**config.mk**
```make
export PLATFORM = asap7
export DESIGN_NAME = vedic_pp_combiner
export DESIGN_NICKNAME = d
export VERILOG_FILES = /design/src/rtl/vedic_pp_combiner.sv
export SDC_FILE = /design/constraint.sdc
export NUM_CORES = 1
export LEC_CHECK = 0
export BUFFER_PORTS_ARGS = -buffer_cell BUFx4_ASAP7_75t_R
export CORE_MARGIN = 2.5
export CORE_UTILIZATION = 36
export CORNER = WC
export CTS_BUF_LIST = BUFx16f_ASAP7_75t_R
export DETAILED_ROUTE_END_ITERATION = 7
export GPL_TIMING_DRIVEN = 0
export PLACE_DENSITY_LB_ADDON = 0.12
export SYNTH_ARGS = -nofsm -noshare
export SYNTH_HDL_FRONTEND = slang
export SYNTH_SLANG_ARGS = --single-unit
```
**constraint.sdc**
```tcl
# times in ps, capacitances in fF
create_clock -name clk -period 560 [get_ports clk]
set_input_delay 84 -clock clk [delete_from_list [all_inputs] [get_ports clk]]
set_output_delay 84 -clock clk [all_outputs]
set_load 0.5 [all_outputs]
```
**src/rtl/vedic_pp_combiner.sv**
```systemverilog
// vedic_pp_combiner: folds four (W/2)x(W/2) partial products into a 2W-bit product
// using a single W-bit add per cycle.
module vedic_pp_combiner #(
    parameter int W = 16
) (
    input  logic           clk,
    input  logic           rst_n,
    input  logic           in_valid,
    output logic           in_ready,
    input  logic [W-1:0]   q0,
    input  logic [W-1:0]   q1,
    input  logic [W-1:0]   q2,
    input  logic [W-1:0]   q3,
    output logic           out_valid,
    input  logic           out_ready,
    output logic [2*W-1:0] product,
    output logic           busy
);
    localparam int H = W / 2;

    typedef enum logic [2:0] {IDLE, MID, LOW, HIGH, DONE} state_t;

    state_t       state, nxt;
    logic [W-1:0] p0, p1, p2, p3, m, u;
    logic         mc;
    logic [W:0]   s;

    always_ff @(posedge clk)
        state <= !rst_n ? IDLE : nxt;

    always_comb begin
        nxt = state;
        case (state)
            IDLE:    nxt = in_valid ? MID : IDLE;
            MID:     nxt = LOW;
            LOW:     nxt = HIGH;
            HIGH:    nxt = DONE;
            DONE:    nxt = out_ready ? IDLE : DONE;
            default: nxt = IDLE;
        endcase
    end

    // upper half of q0 lines up with the middle sum; its carry folds into u
    always_comb begin
        s = {{(H+1){1'b0}}, p0[W-1:H]} + {1'b0, m};
    end

    always_ff @(posedge clk) begin
        if (!rst_n) begin
            p0      <= '0;
            p1      <= '0;
            p2      <= '0;
            p3      <= '0;
            m       <= '0;
            mc      <= 1'b0;
            u       <= '0;
            product <= '0;
        end else begin
            if (state == IDLE && in_valid) begin
                p0 <= q0;
                p1 <= q1;
                p2 <= q2;
                p3 <= q3;
            end
            if (state == MID)
                {mc, m} <= {1'b0, p1} + {1'b0, p2};
            if (state == LOW) begin
                product[H-1:0] <= p0[H-1:0];
                product[W-1:H] <= s[H-1:0];
                u              <= ({{(W-1){1'b0}}, mc} << H) + W'(s[W:H]);
            end
            if (state == HIGH)
                product[2*W-1:W] <= p3 + u;
        end
    end

    assign in_ready  = state == IDLE;
    assign out_valid = state == DONE;
    assign busy      = state != IDLE;
endmodule

```
==> results.py, run 1 <==
metrics = {
    "clocking": {
        "cts_resized": 0,
        "postCtsHoldBufs": 0,
        "cts_inserted_buffers": 17,
        "clock_sinks": 126,
        "clk_pin_slew_ps": 16,
        "root_buffer": "BUFx16f",
        "cts_tree": "built",
        "htreeDepth": 4,
        "clockBufferDepth": 2,
        "post-cts-setup-buffers": 0,
        "clkLatencyLatePin_ps": 85,
    },
    "power_and_ir_drop": {
        "seq_power_share_pct": 35.7,
        "p_comb_share_pct": 25.5,
        "p_int_mw": 0.549,
        "power_leakage_nw": 1840,
        "p_sw_share_pct": 27.1,
        "p_clk_share_pct": 38.8,
        "powerDensity_nw_per_um2": 5650,
        "power.switching_mw": 0.205,
        "vdd_drop_max_mv": 2.69,
    },
    "hold_path": {
        "hold_class": "in2reg",
        "hold_path_startpoint": "out_ready",
    },
    "synthesis": {
        "ys_ff_latch": 126,
        "synth-compound-area-share_pct": 24.2,
        "syn_inst": 896,
        "ys.flop_type": "DFFHQNx1",
        "synth_top_cell_by_area": "DFFHQNx1",
        "synth.most_common_cell": "BUFx2",
        "synth_common_cells": "148 x BUFx2, 126 x DFFHQNx1, 110 x NAND2x1",
        "seq_area_frac_synth_pct": 32.6,
        "syn_avg_cell_area_um2": 0.126,
        "synth_area_um2": 113,
        "synth_area_leaders": "DFFHQNx1 33%, OA211x2 11%, BUFx2 9.6%",
        "synth.top_cell.area_share_pct": 32.6,
        "synth_fp_nets": 967,
        "synthXorXnorAreaFrac_pct": 8.44,
        "yosys.cell_types.count": 40,
        "yosys_warnings": 1,
        "synth_comb_area_leader": "compound AO/OA/AOI/OAI gates",
        "synth_fa_ha_area_share_pct": 2.64,
        "synth-simple-area-share_pct": 19.1,
        "synthArstFlopShare_pct": 0,
    },
    "worst_setup_path": {
        "cp-end-kind": "flop",
        "path_cells": "NOR2x1 -> FAx1 -> MAJx2 -> MAJx2 -> OA21x2 -> OAI21x1 -> XNOR2x2 -> OA211x2 -> BUFx2",
        "cp.required_ps": 635,
        "r2r-start": "p0[8]$_SDFFE_PN0P_",
        "critPathLaunch": "p0[8]$_SDFFE_PN0P_",
        "cp.arrival_ps": 614,
        "critPathTopFamily": "adder cells",
        "max_stage_delay_ps": 107,
        "start_kind": "flop",
        "crit_type": "reg2reg",
        "crit_path_frequent_cell": "MAJx2",
        "crit_slowest_cell": "DFFHQNx1",
        "crit_fanout": 6,
        "cp_num_buf_inv": 1,
    },
    "die": {
        "core_area_um2": 304,
        "die_height_um": 22.7,
        "dieArea_um2": 515,
        "io_pins": 103,
        "initial_core_util_pct": 37.0,
        "die_x_um": 22.7,
        "row_count": 64,
    },
    "placement": {
        "port_buffers": 102,
        "place_hpwl_mm": 2.17,
        "gp_congestion": 0.542,
    },
    "route": {
        "wl_mm": 2.73,
        "post_drt_wl_per_cell_um": 2.36,
        "antenna_left": 0,
        "first_pass_iters": 4,
        "dr_total_vias": 7907,
        "drt-initial-drc-count": 160,
        "drc": 0,
        "viasPerCell": 6.83,
    },
    "global_routing": {
        "grt_util_m3_pct": 13.0,
        "grt_max_degree": 17,
        "grt_pass1_wl_mm": 4.04,
        "grt_usage_pct": 6.40,
        "m2_usage_pct": 13.7,
        "grt_util_m4_pct": 1.99,
        "grt_overflow": 0,
        "grt_pass1_vias": 7157,
        "busiest_layer": "M2",
    },
    "cells_and_area": {
        "post-route-util_pct": 44.0,
        "drive_above_1_share_pct": 54.3,
        "layout.nets": 1088,
        "antenna_cells": 0,
        "area_delta_synth_final_pct": 18.9,
    },
    "sta": {
        "grt_setup_unrepaired": "no",
        "fin_skew_ps": 8.10,
        "maxSlewHeadroom_pct": 57.5,
        "slew_viol_final": 0,
        "layout_min_cycle_time_ps": 539,
        "fin_tns_setup_ps": 0,
        "finalCritPeriodShare_pct": 96.2,
        "tightest_slew_ps": 136,
        "finalSetupViolCount": 0,
        "fmax_mhz": 1860,
        "finalHoldViolations": 0,
    },
    "status": {
        "status": "complete, no violations",
    },
    "run": {
        "max_cap_violations": 0,
    },
}
==> final timing paths <==
kind	slack [ps]	end	depth (start not counted)
setup / recovery	21	u[0]$_SDFFE_PN0P_	9
hold / removal	51	state[2]$_SDFF_PN0_	3
setup reg to reg	21	u[0]$_SDFFE_PN0P_	9
hold reg to reg	111	state[0]$_SDFF_PN0_	2
==> per-stage QoR <==
step | instance area, µm² | hold slack, ps | total power [mW] | setup slack [ps] | instances
after floorplan | 113 | 103 | 0.426 | 61.6 | 896
after global placement | 127 | 110 | 0.469 | 28.8 | 1126
after detailed placement | 127 | 112 | 0.470 | 32.7 | 1126
after CTS | 134 | 48.7 | 0.762 | 21.9 | 1158
after global routing | 134 | 49.0 | 0.780 | 4.93 | 1158
final | 134 | 50.9 | 0.756 | 21.0 | 1158
==> cell type report <==
class / count / area [µm²]
repair buffers: 102 / 10.4
well taps: 128 / 3.73
clock buffers: 20 / 6.42
multi-input cells: 546 / 61.3
flip-flops and latches: 126 / 36.7
fillers: 1625 / 170
clock inverters: 12 / 0.729
plain buffers: 154 / 11.6
inverters: 70 / 3.06
==> tightest hold or removal path, cell delays in order <==
cell	delay [ps]
BUFx4	28
OR4x1	26
AOI21x1	14
==> registers in the layout (all words and copies together) (netlist names) <==
| name | count |
|---|---|
| m | 16 |
| mc | 1 |
| p0 | 16 |
| p1 | 16 |
| p2 | 16 |
| p3 | 16 |
| product | 32 |
| state | 3 |
| u | 10 |
==> cells by family (layout without fill, tap and decap cells) <==
logic type / Yosys count / count (layout)
compound gates: 228 / 228
flops: 126 / 126
xor+xnor: 59 / 59
simple gates: 238 / 238
fa+ha+maj: 21 / 21
buf+inv: 224 / 358
==> power by group through the flow <==
stage	clock, mW	combinational (mW)	sequential (mW)
after CTS	0.297	0.195	0.270
after global placement	0	0.194	0.275
after floorplan	0	0.155	0.272
final	0.294	0.193	0.270
after detailed placement	0	0.194	0.275
after global routing	0.305	0.204	0.272
==> routing by layer <==
metal / wire (µm) / vias to the layer above
M7: 0 / -
M5: 130 / 2
M6: 0 / 0
M4: 138 / 84
M2: 1140 / 4350
M1: - / 3214
M3: 1320 / 257
==> cells in the final DEF, fill, tap and decap left out, drive strengths merged <==
master,Yosys,layout
OR3,16,16
NOR3,1,1
OA222,1,1
XNOR2,25,25
DFFHQN,126,126
OR2,21,21
BUF,154,276
OA211,103,103
AND4,9,9
AND3,25,25
NAND2,110,110
AO22,1,1
AOI221,1,1
OA22,9,9
AO221,11,11
INV,70,82
XOR2,34,34
AO32,2,2
AO31,1,1
AOI211,4,4
NAND3,2,2
OAI22,3,3
AND5,3,3
AOI22,3,3
FA,3,3
OR4,12,12
AO21,24,24
AO33,1,1
OR5,1,1
OAI21,9,9
NOR2,16,16
OA21,34,34
AOI21,15,15
MAJ,18,18
OA31,6,6
AND2,22,22
Note: power is estimated with default switching activity, not from simulation.
==> inputs of run 2 (changes only) <==
--- a/config.mk
+++ b/config.mk
@@ -6,8 +6,9 @@
 export NUM_CORES = 1
 export LEC_CHECK = 0
 export BUFFER_PORTS_ARGS = -buffer_cell BUFx4_ASAP7_75t_R
+export CORE_ASPECT_RATIO = 1.5
 export CORE_MARGIN = 2.5
-export CORE_UTILIZATION = 36
+export CORE_UTILIZATION = 59
 export CORNER = WC
 export CTS_BUF_LIST = BUFx16f_ASAP7_75t_R
 export DETAILED_ROUTE_END_ITERATION = 7
==> run 2 against run 1 <==
  * Utilization rose by 28 points
  * Setup slack got worse by 7.8 ps
  * Sequential power about the same
  * Critical path depth unchanged
  * Clock skew fell by 0.13 ps
  * Clock power decreased by 8.5%
  * Combinational power about the same
  * Routed wire length down 9.7%
==> results.py, run 2 (same netlist as run 1, synthesis figures left out) <==
metrics = {
    "status": {
        "status": "complete, no violations",
    },
    "cells_and_area": {
        "antenna_cells": 0,
        "num-fill-cells": 997,
        "layout.nets": 1090,
        "final_cell_mix": "150 x BUFx2, 126 x DFFHQNx1, 110 x NAND2x1",
        "regMostFlops": "product",
        "largest_register_ffs": 32,
        "layout_commonest_cell": "BUFx2",
        "area_delta_synth_final_pct": 18.3,
        "drive_above_1_share_pct": 54.4,
        "post-route-util_pct": 72.0,
    },
    "placement": {
        "gp_congestion": 0.580,
        "place_hpwl_mm": 1.99,
        "pre_cts_ws_ps": 18.4,
        "port_buffers": 102,
    },
    "hold_path": {
        "whs_path_depth": 3,
        "hold_path_startpoint": "out_ready",
        "hold_class": "in2reg",
        "hold_end": "state[2]$_SDFF_PN0_",
    },
    "route": {
        "drt-initial-drc-count": 140,
        "wl_mm": 2.47,
        "antenna_left": 0,
        "wl_m3_mm": 1.39,
        "first_pass_iters": 4,
        "wl_m2_um": 780,
        "wl_m4_um": 171,
        "post_drt_wl_per_cell_um": 2.14,
        "dr_total_vias": 7889,
        "drc": 0,
        "viasPerCell": 6.85,
    },
    "sta": {
        "fin_skew_ps": 7.97,
        "finalCritPeriodShare_pct": 97.6,
        "slew_viol_final": 0,
        "maxSlewHeadroom_pct": 57.1,
        "fin_hold_ws_ps": 51.3,
        "tightest_slew_ps": 137,
        "layout_min_cycle_time_ps": 547,
        "finalSetupViolCount": 0,
        "postLayoutSetupSlackWorst_ps": 13.3,
        "fin_tns_setup_ps": 0,
        "grt_setup_unrepaired": "no",
        "finalHoldViolations": 0,
        "fmax_mhz": 1830,
    },
    "power_and_ir_drop": {
        "p_int_mw": 0.530,
        "power_leakage_nw": 1830,
        "p_clk_share_pct": 36.8,
        "power.switching_mw": 0.199,
        "p_sw_share_pct": 27.2,
        "p_comb_share_pct": 26.2,
        "powerDensity_nw_per_um2": 5490,
        "vdd_drop_max_mv": 4.32,
        "seq_power_share_pct": 36.9,
    },
    "clocking": {
        "clk_pin_slew_ps": 15,
        "postCtsHoldBufs": 0,
        "cts_tree": "built",
        "cts_resized": 0,
        "root_buffer": "BUFx16f",
        "post-cts-setup-buffers": 0,
        "clkLatencyLatePin_ps": 82,
        "clock_sinks": 126,
        "clockBufferDepth": 2,
        "cts_inserted_buffers": 17,
        "htreeDepth": 4,
    },
    "worst_setup_path": {
        "cp-end-kind": "flop",
        "crit_fanout": 6,
        "rrSetupSlack_ps": 13,
        "r2r-start": "p0[8]$_SDFFE_PN0P_",
        "cp.arrival_ps": 618,
        "cp.required_ps": 632,
        "regToRegEndpoint": "u[0]$_SDFFE_PN0P_",
        "crit_type": "reg2reg",
        "start_kind": "flop",
        "ff2ff_path_depth": 9,
        "critPathLaunch": "p0[8]$_SDFFE_PN0P_",
    },
    "global_routing": {
        "grt_util_m4_pct": 2.55,
        "grt_pass1_wl_mm": 3.80,
        "busiest_layer": "M3",
        "grt_util_m3_pct": 20.0,
        "grt_max_degree": 17,
        "grt_pass1_vias": 7509,
        "grt_usage_pct": 8.40,
        "grt_overflow": 0,
        "m2_usage_pct": 14.5,
    },
    "die": {
        "die_x_um": 16.3,
        "core_area_um2": 185,
        "dieArea_um2": 357,
        "io_pins": 103,
        "row_count": 61,
        "initial_core_util_pct": 60.9,
        "die_height_um": 21.9,
    },
    "run": {
        "max_cap_violations": 0,
    },
}
run 2: worst max-delay path, cell delays in order (launching register included):
cell	delay [ps]
DFFHQNx1	109
NOR2x1	35
FAx1	47
MAJx2	54
MAJx2	46
OA21x2	48
OAI21x1	50
XNOR2x2	68
OA211x2	48
BUFx2	30
run 2: layer usage:
| layer | share of wire [%] | vias up |
|---|---|---|
| M7 | 0 | - |
| M6 | 0 | 0 |
| M5 | 4.9 | 2 |
| M4 | 6.9 | 95 |
| M3 | 56 | 339 |
| M2 | 32 | 4238 |
| M1 | - | 3215 |
run 2: worst max path at each step:
stage / endpoint / cells past startpoint
after floorplan: product[24]$_SDFFE_PN0P_ / 9
after global placement: u[0]$_SDFFE_PN0P_ / 9
after detailed placement: u[0]$_SDFFE_PN0P_ / 9
after CTS: u[0]$_SDFFE_PN0P_ / 9
after global routing: u[0]$_SDFFE_PN0P_ / 9
final: u[0]$_SDFFE_PN0P_ / 9
run 2: stage by stage:
| stage | instances | instance area, µm² | power, mW |
|---|---|---|---|
| 6_report | 1152 | 133 | 0.731 |
| 5_1_grt | 1152 | 133 | 0.751 |
| 4_1_cts | 1150 | 133 | 0.733 |
| 3_5_place_dp | 1120 | 127 | 0.466 |
| 3_3_place_gp | 1120 | 127 | 0.464 |
| 2_1_floorplan | 896 | 113 | 0.426 |
run 2: layout make-up:
class	count	area (µm²)	share of cell area, %
Inverter	70	3.06	2.30
Sequential cell	126	36.7	27.6
Clock inverter	12	0.714	0.536
Multi-Input combinational cell	546	61.3	46.0
Tap cell	122	3.56	2.67
Clock buffer	18	5.77	4.33
Buffer	154	11.6	8.69
Timing Repair Buffer	104	10.6	7.92
run 2: power groups by stage:
stage               combinational [mW]  sequential (mW)  clock [mW]
finish                           0.192            0.270       0.269
global route                     0.201            0.271       0.279
CTS                              0.192            0.270       0.271
detailed placement               0.191            0.275           0
global placement                 0.190            0.274           0
floorplan                        0.155            0.272           0
==> inputs of run 3 (changes only) <==
--- a/config.mk
+++ b/config.mk
@@ -8,12 +8,12 @@
 export BUFFER_PORTS_ARGS = -buffer_cell BUFx4_ASAP7_75t_R
 export CORE_ASPECT_RATIO = 1.5
 export CORE_MARGIN = 2.5
-export CORE_UTILIZATION = 59
+export CORE_UTILIZATION = 54
 export CORNER = WC
 export CTS_BUF_LIST = BUFx16f_ASAP7_75t_R
 export DETAILED_ROUTE_END_ITERATION = 7
 export GPL_TIMING_DRIVEN = 0
-export PLACE_DENSITY_LB_ADDON = 0.12
+export PLACE_DENSITY = 0.79
 export SYNTH_ARGS = -nofsm -noshare
 export SYNTH_HDL_FRONTEND = slang
 export SYNTH_SLANG_ARGS = --single-unit
==> constraint.sdc (replaced) <==
# times in ps, capacitances in fF
create_clock -name clk -period 492 [get_ports clk]
set_input_delay 73.8 -clock clk [delete_from_list [all_inputs] [get_ports clk]]
set_output_delay 73.8 -clock clk [all_outputs]
set_load 0.5 [all_outputs]
==> run 3 against run 2 <==
  * Largest power group unchanged
  * Via count grew 0.47%
  * Register-to-register slack lost 9.6 ps
  * Die area grew 6.7%
  * Clock power grew 8.6%
  * Clock skew shrank 1.3 ps
  * Design area grew 0.97%
  * Worst hold slack lost 11 ps
  * Combinational power grew 15%
  * Non-clock buffer count grew 14
  * Critical endpoint is now m[8]$_SDFFE_PN0P_
  * Count of clock-buffer cells in the layout shrank 1
  * Critical path type unchanged
  * Total power grew 12%
==> results.py, run 3 (same netlist as run 1, synthesis figures left out) <==
metrics = {
    "clocking": {
        "clk_pin_slew_ps": 15,
        "clockBufferDepth": 2,
        "cts_tree": "built",
        "clkLatencyLatePin_ps": 82,
        "clock_sinks": 126,
        "htreeDepth": 4,
        "cts_inserted_buffers": 17,
        "root_buffer": "BUFx16f",
    },
    "worst_setup_path": {
        "crit_path_frequent_cell": "MAJx2",
        "crit_fanout": 4,
        "cp-end-kind": "flop",
        "cp.required_ps": 552,
        "cp.arrival_ps": 548,
        "start_kind": "flop",
        "crit_type": "reg2reg",
        "max_stage_delay_ps": 97,
        "path_cells": "NOR2x1 -> FAx1 -> MAJx2 -> MAJx2 -> OAI21x1 -> AO21x1 -> XOR2x2 -> OA211x2 -> BUFx2",
        "crit_slowest_cell": "DFFHQNx1",
    },
    "route": {
        "viasPerCell": 6.76,
        "antenna_left": 0,
        "drc": 0,
        "post_drt_wl_per_cell_um": 2.12,
        "wl_mm": 2.48,
        "dr_total_vias": 7926,
        "drt-initial-drc-count": 168,
        "first_pass_iters": 4,
    },
    "die": {
        "initial_core_util_pct": 55.6,
        "io_pins": 103,
        "die_height_um": 22.7,
        "dieArea_um2": 381,
        "core_area_um2": 202,
        "row_count": 64,
        "die_x_um": 16.8,
    },
    "hold_path": {
        "hold_class": "in2reg",
    },
    "cells_and_area": {
        "drive_above_1_share_pct": 54.5,
        "layout.nets": 1104,
        "layout_commonest_cell": "BUFx2",
        "largest_register_ffs": 32,
        "regMostFlops": "product",
        "antenna_cells": 0,
        "final_cell_mix": "161 x BUFx2, 126 x DFFHQNx1, 110 x NAND2x1",
        "design_area_um2": 135,
        "area_delta_synth_final_pct": 19.4,
    },
    "global_routing": {
        "grt_usage_pct": 7.92,
        "grt_pass1_wl_mm": 3.79,
        "grt_overflow": 0,
        "grt_max_degree": 17,
        "grt_pass1_vias": 7571,
    },
    "status": {
        "status": "complete, no violations",
    },
    "sta": {
        "tightest_slew_ps": 132,
        "finalHoldViolations": 0,
        "fmax_mhz": 2050,
        "fin_skew_ps": 6.65,
        "finalCritPeriodShare_pct": 99.3,
        "finalSetupViolCount": 0,
        "maxSlewHeadroom_pct": 58.7,
        "layout_min_cycle_time_ps": 488,
        "slew_viol_final": 0,
        "grt_setup_unrepaired": "yes",
    },
    "placement": {
        "gp_congestion": 0.605,
        "place_hpwl_mm": 1.98,
        "placed_cell_area_um2": 127,
        "port_buffers": 102,
    },
    "power_and_ir_drop": {
        "powerDensity_nw_per_um2": 6090,
        "fin_total_pwr_mw": 0.820,
        "vdd_drop_max_mv": 2.63,
        "power_leakage_nw": 1840,
    },
    "run": {
        "max_cap_violations": 0,
    },
}
-- run 3: path summary, 6_finish.rpt --
check,startpoint,to,slack (ps),cells after the start
worst max register to register,p1[0]$_SDFFE_PN0P_,m[8]$_SDFFE_PN0P_,4,9
worst min register to register,m[11]$_SDFFE_PN0P_,m[11]$_SDFFE_PN0P_,111,2
worst min-delay path,out_ready,state[2]$_SDFF_PN0_,41,3
worst max-delay path,p1[0]$_SDFFE_PN0P_,m[8]$_SDFFE_PN0P_,4,9
-- run 3: critical path, delay by kind of cell, from the launching register on --
family                     cells  cell delay (ps)
adders and majority gates      3              144
and+or+nand+nor                1               35
DFF                            1               97
AOI/OAI and AO/OA              3              112
buffers and inverters          1               26
xor gates and xnor gates       1               52
-- run 3: layout make-up --
type | instances | area (µm²)
clock inverter | 14 | 0.671
tap | 128 | 3.73
timing repair buffer | 123 | 12.0
inverter | 70 | 3.11
multi-input combinational | 546 | 61.6
buffer | 149 | 11.2
fill | 1107 | 68.0
clock buffer | 17 | 5.45
sequential | 126 | 36.7
-- run 3: power by group --
group,internal [mW],switching [mW]
clock,0.188,0.103
sequential,0.280,0.0260
combinational,0.126,0.0944
-- run 3: routing by layer --
| metal | wire [µm] | vias to the layer above | global-route usage, % |
|---|---|---|---|
| M3 | 1380 | 329 | 18.7 |
| M5 | 140 | 0 | 3.46 |
| M4 | 170 | 82 | 2.58 |
| M2 | 789 | 4271 | 13.3 |
| M7 | 0 | - | 0 |
| M6 | 0 | 0 | 0 |
| M1 | - | 3244 | - |
-- run 3: repair_timing --
item / in CTS / in global routing
pin swaps: 14 / 18
gates resized for setup: 6 / 3
setup buffers: 12 / 10
setup endpoints to repair: 14 / 66
hold buffers: 0 / 0
-- run 3: metrics by stage --
stage	worst slack [ps]	TNS [ps]	cells	util, %	hold slack, ps
final	3.65	0	1173	66.4	40.6
after floorplan	-6.38	-8.86	896	-	92.5
after detailed placement	-47.9	-261	1126	62.6	110
after CTS	-13.3	-19.5	1167	66.2	37.2
after global routing	-7.88	-19.8	1173	66.4	39.6
after global placement	-46.1	-220	1126	62.6	109
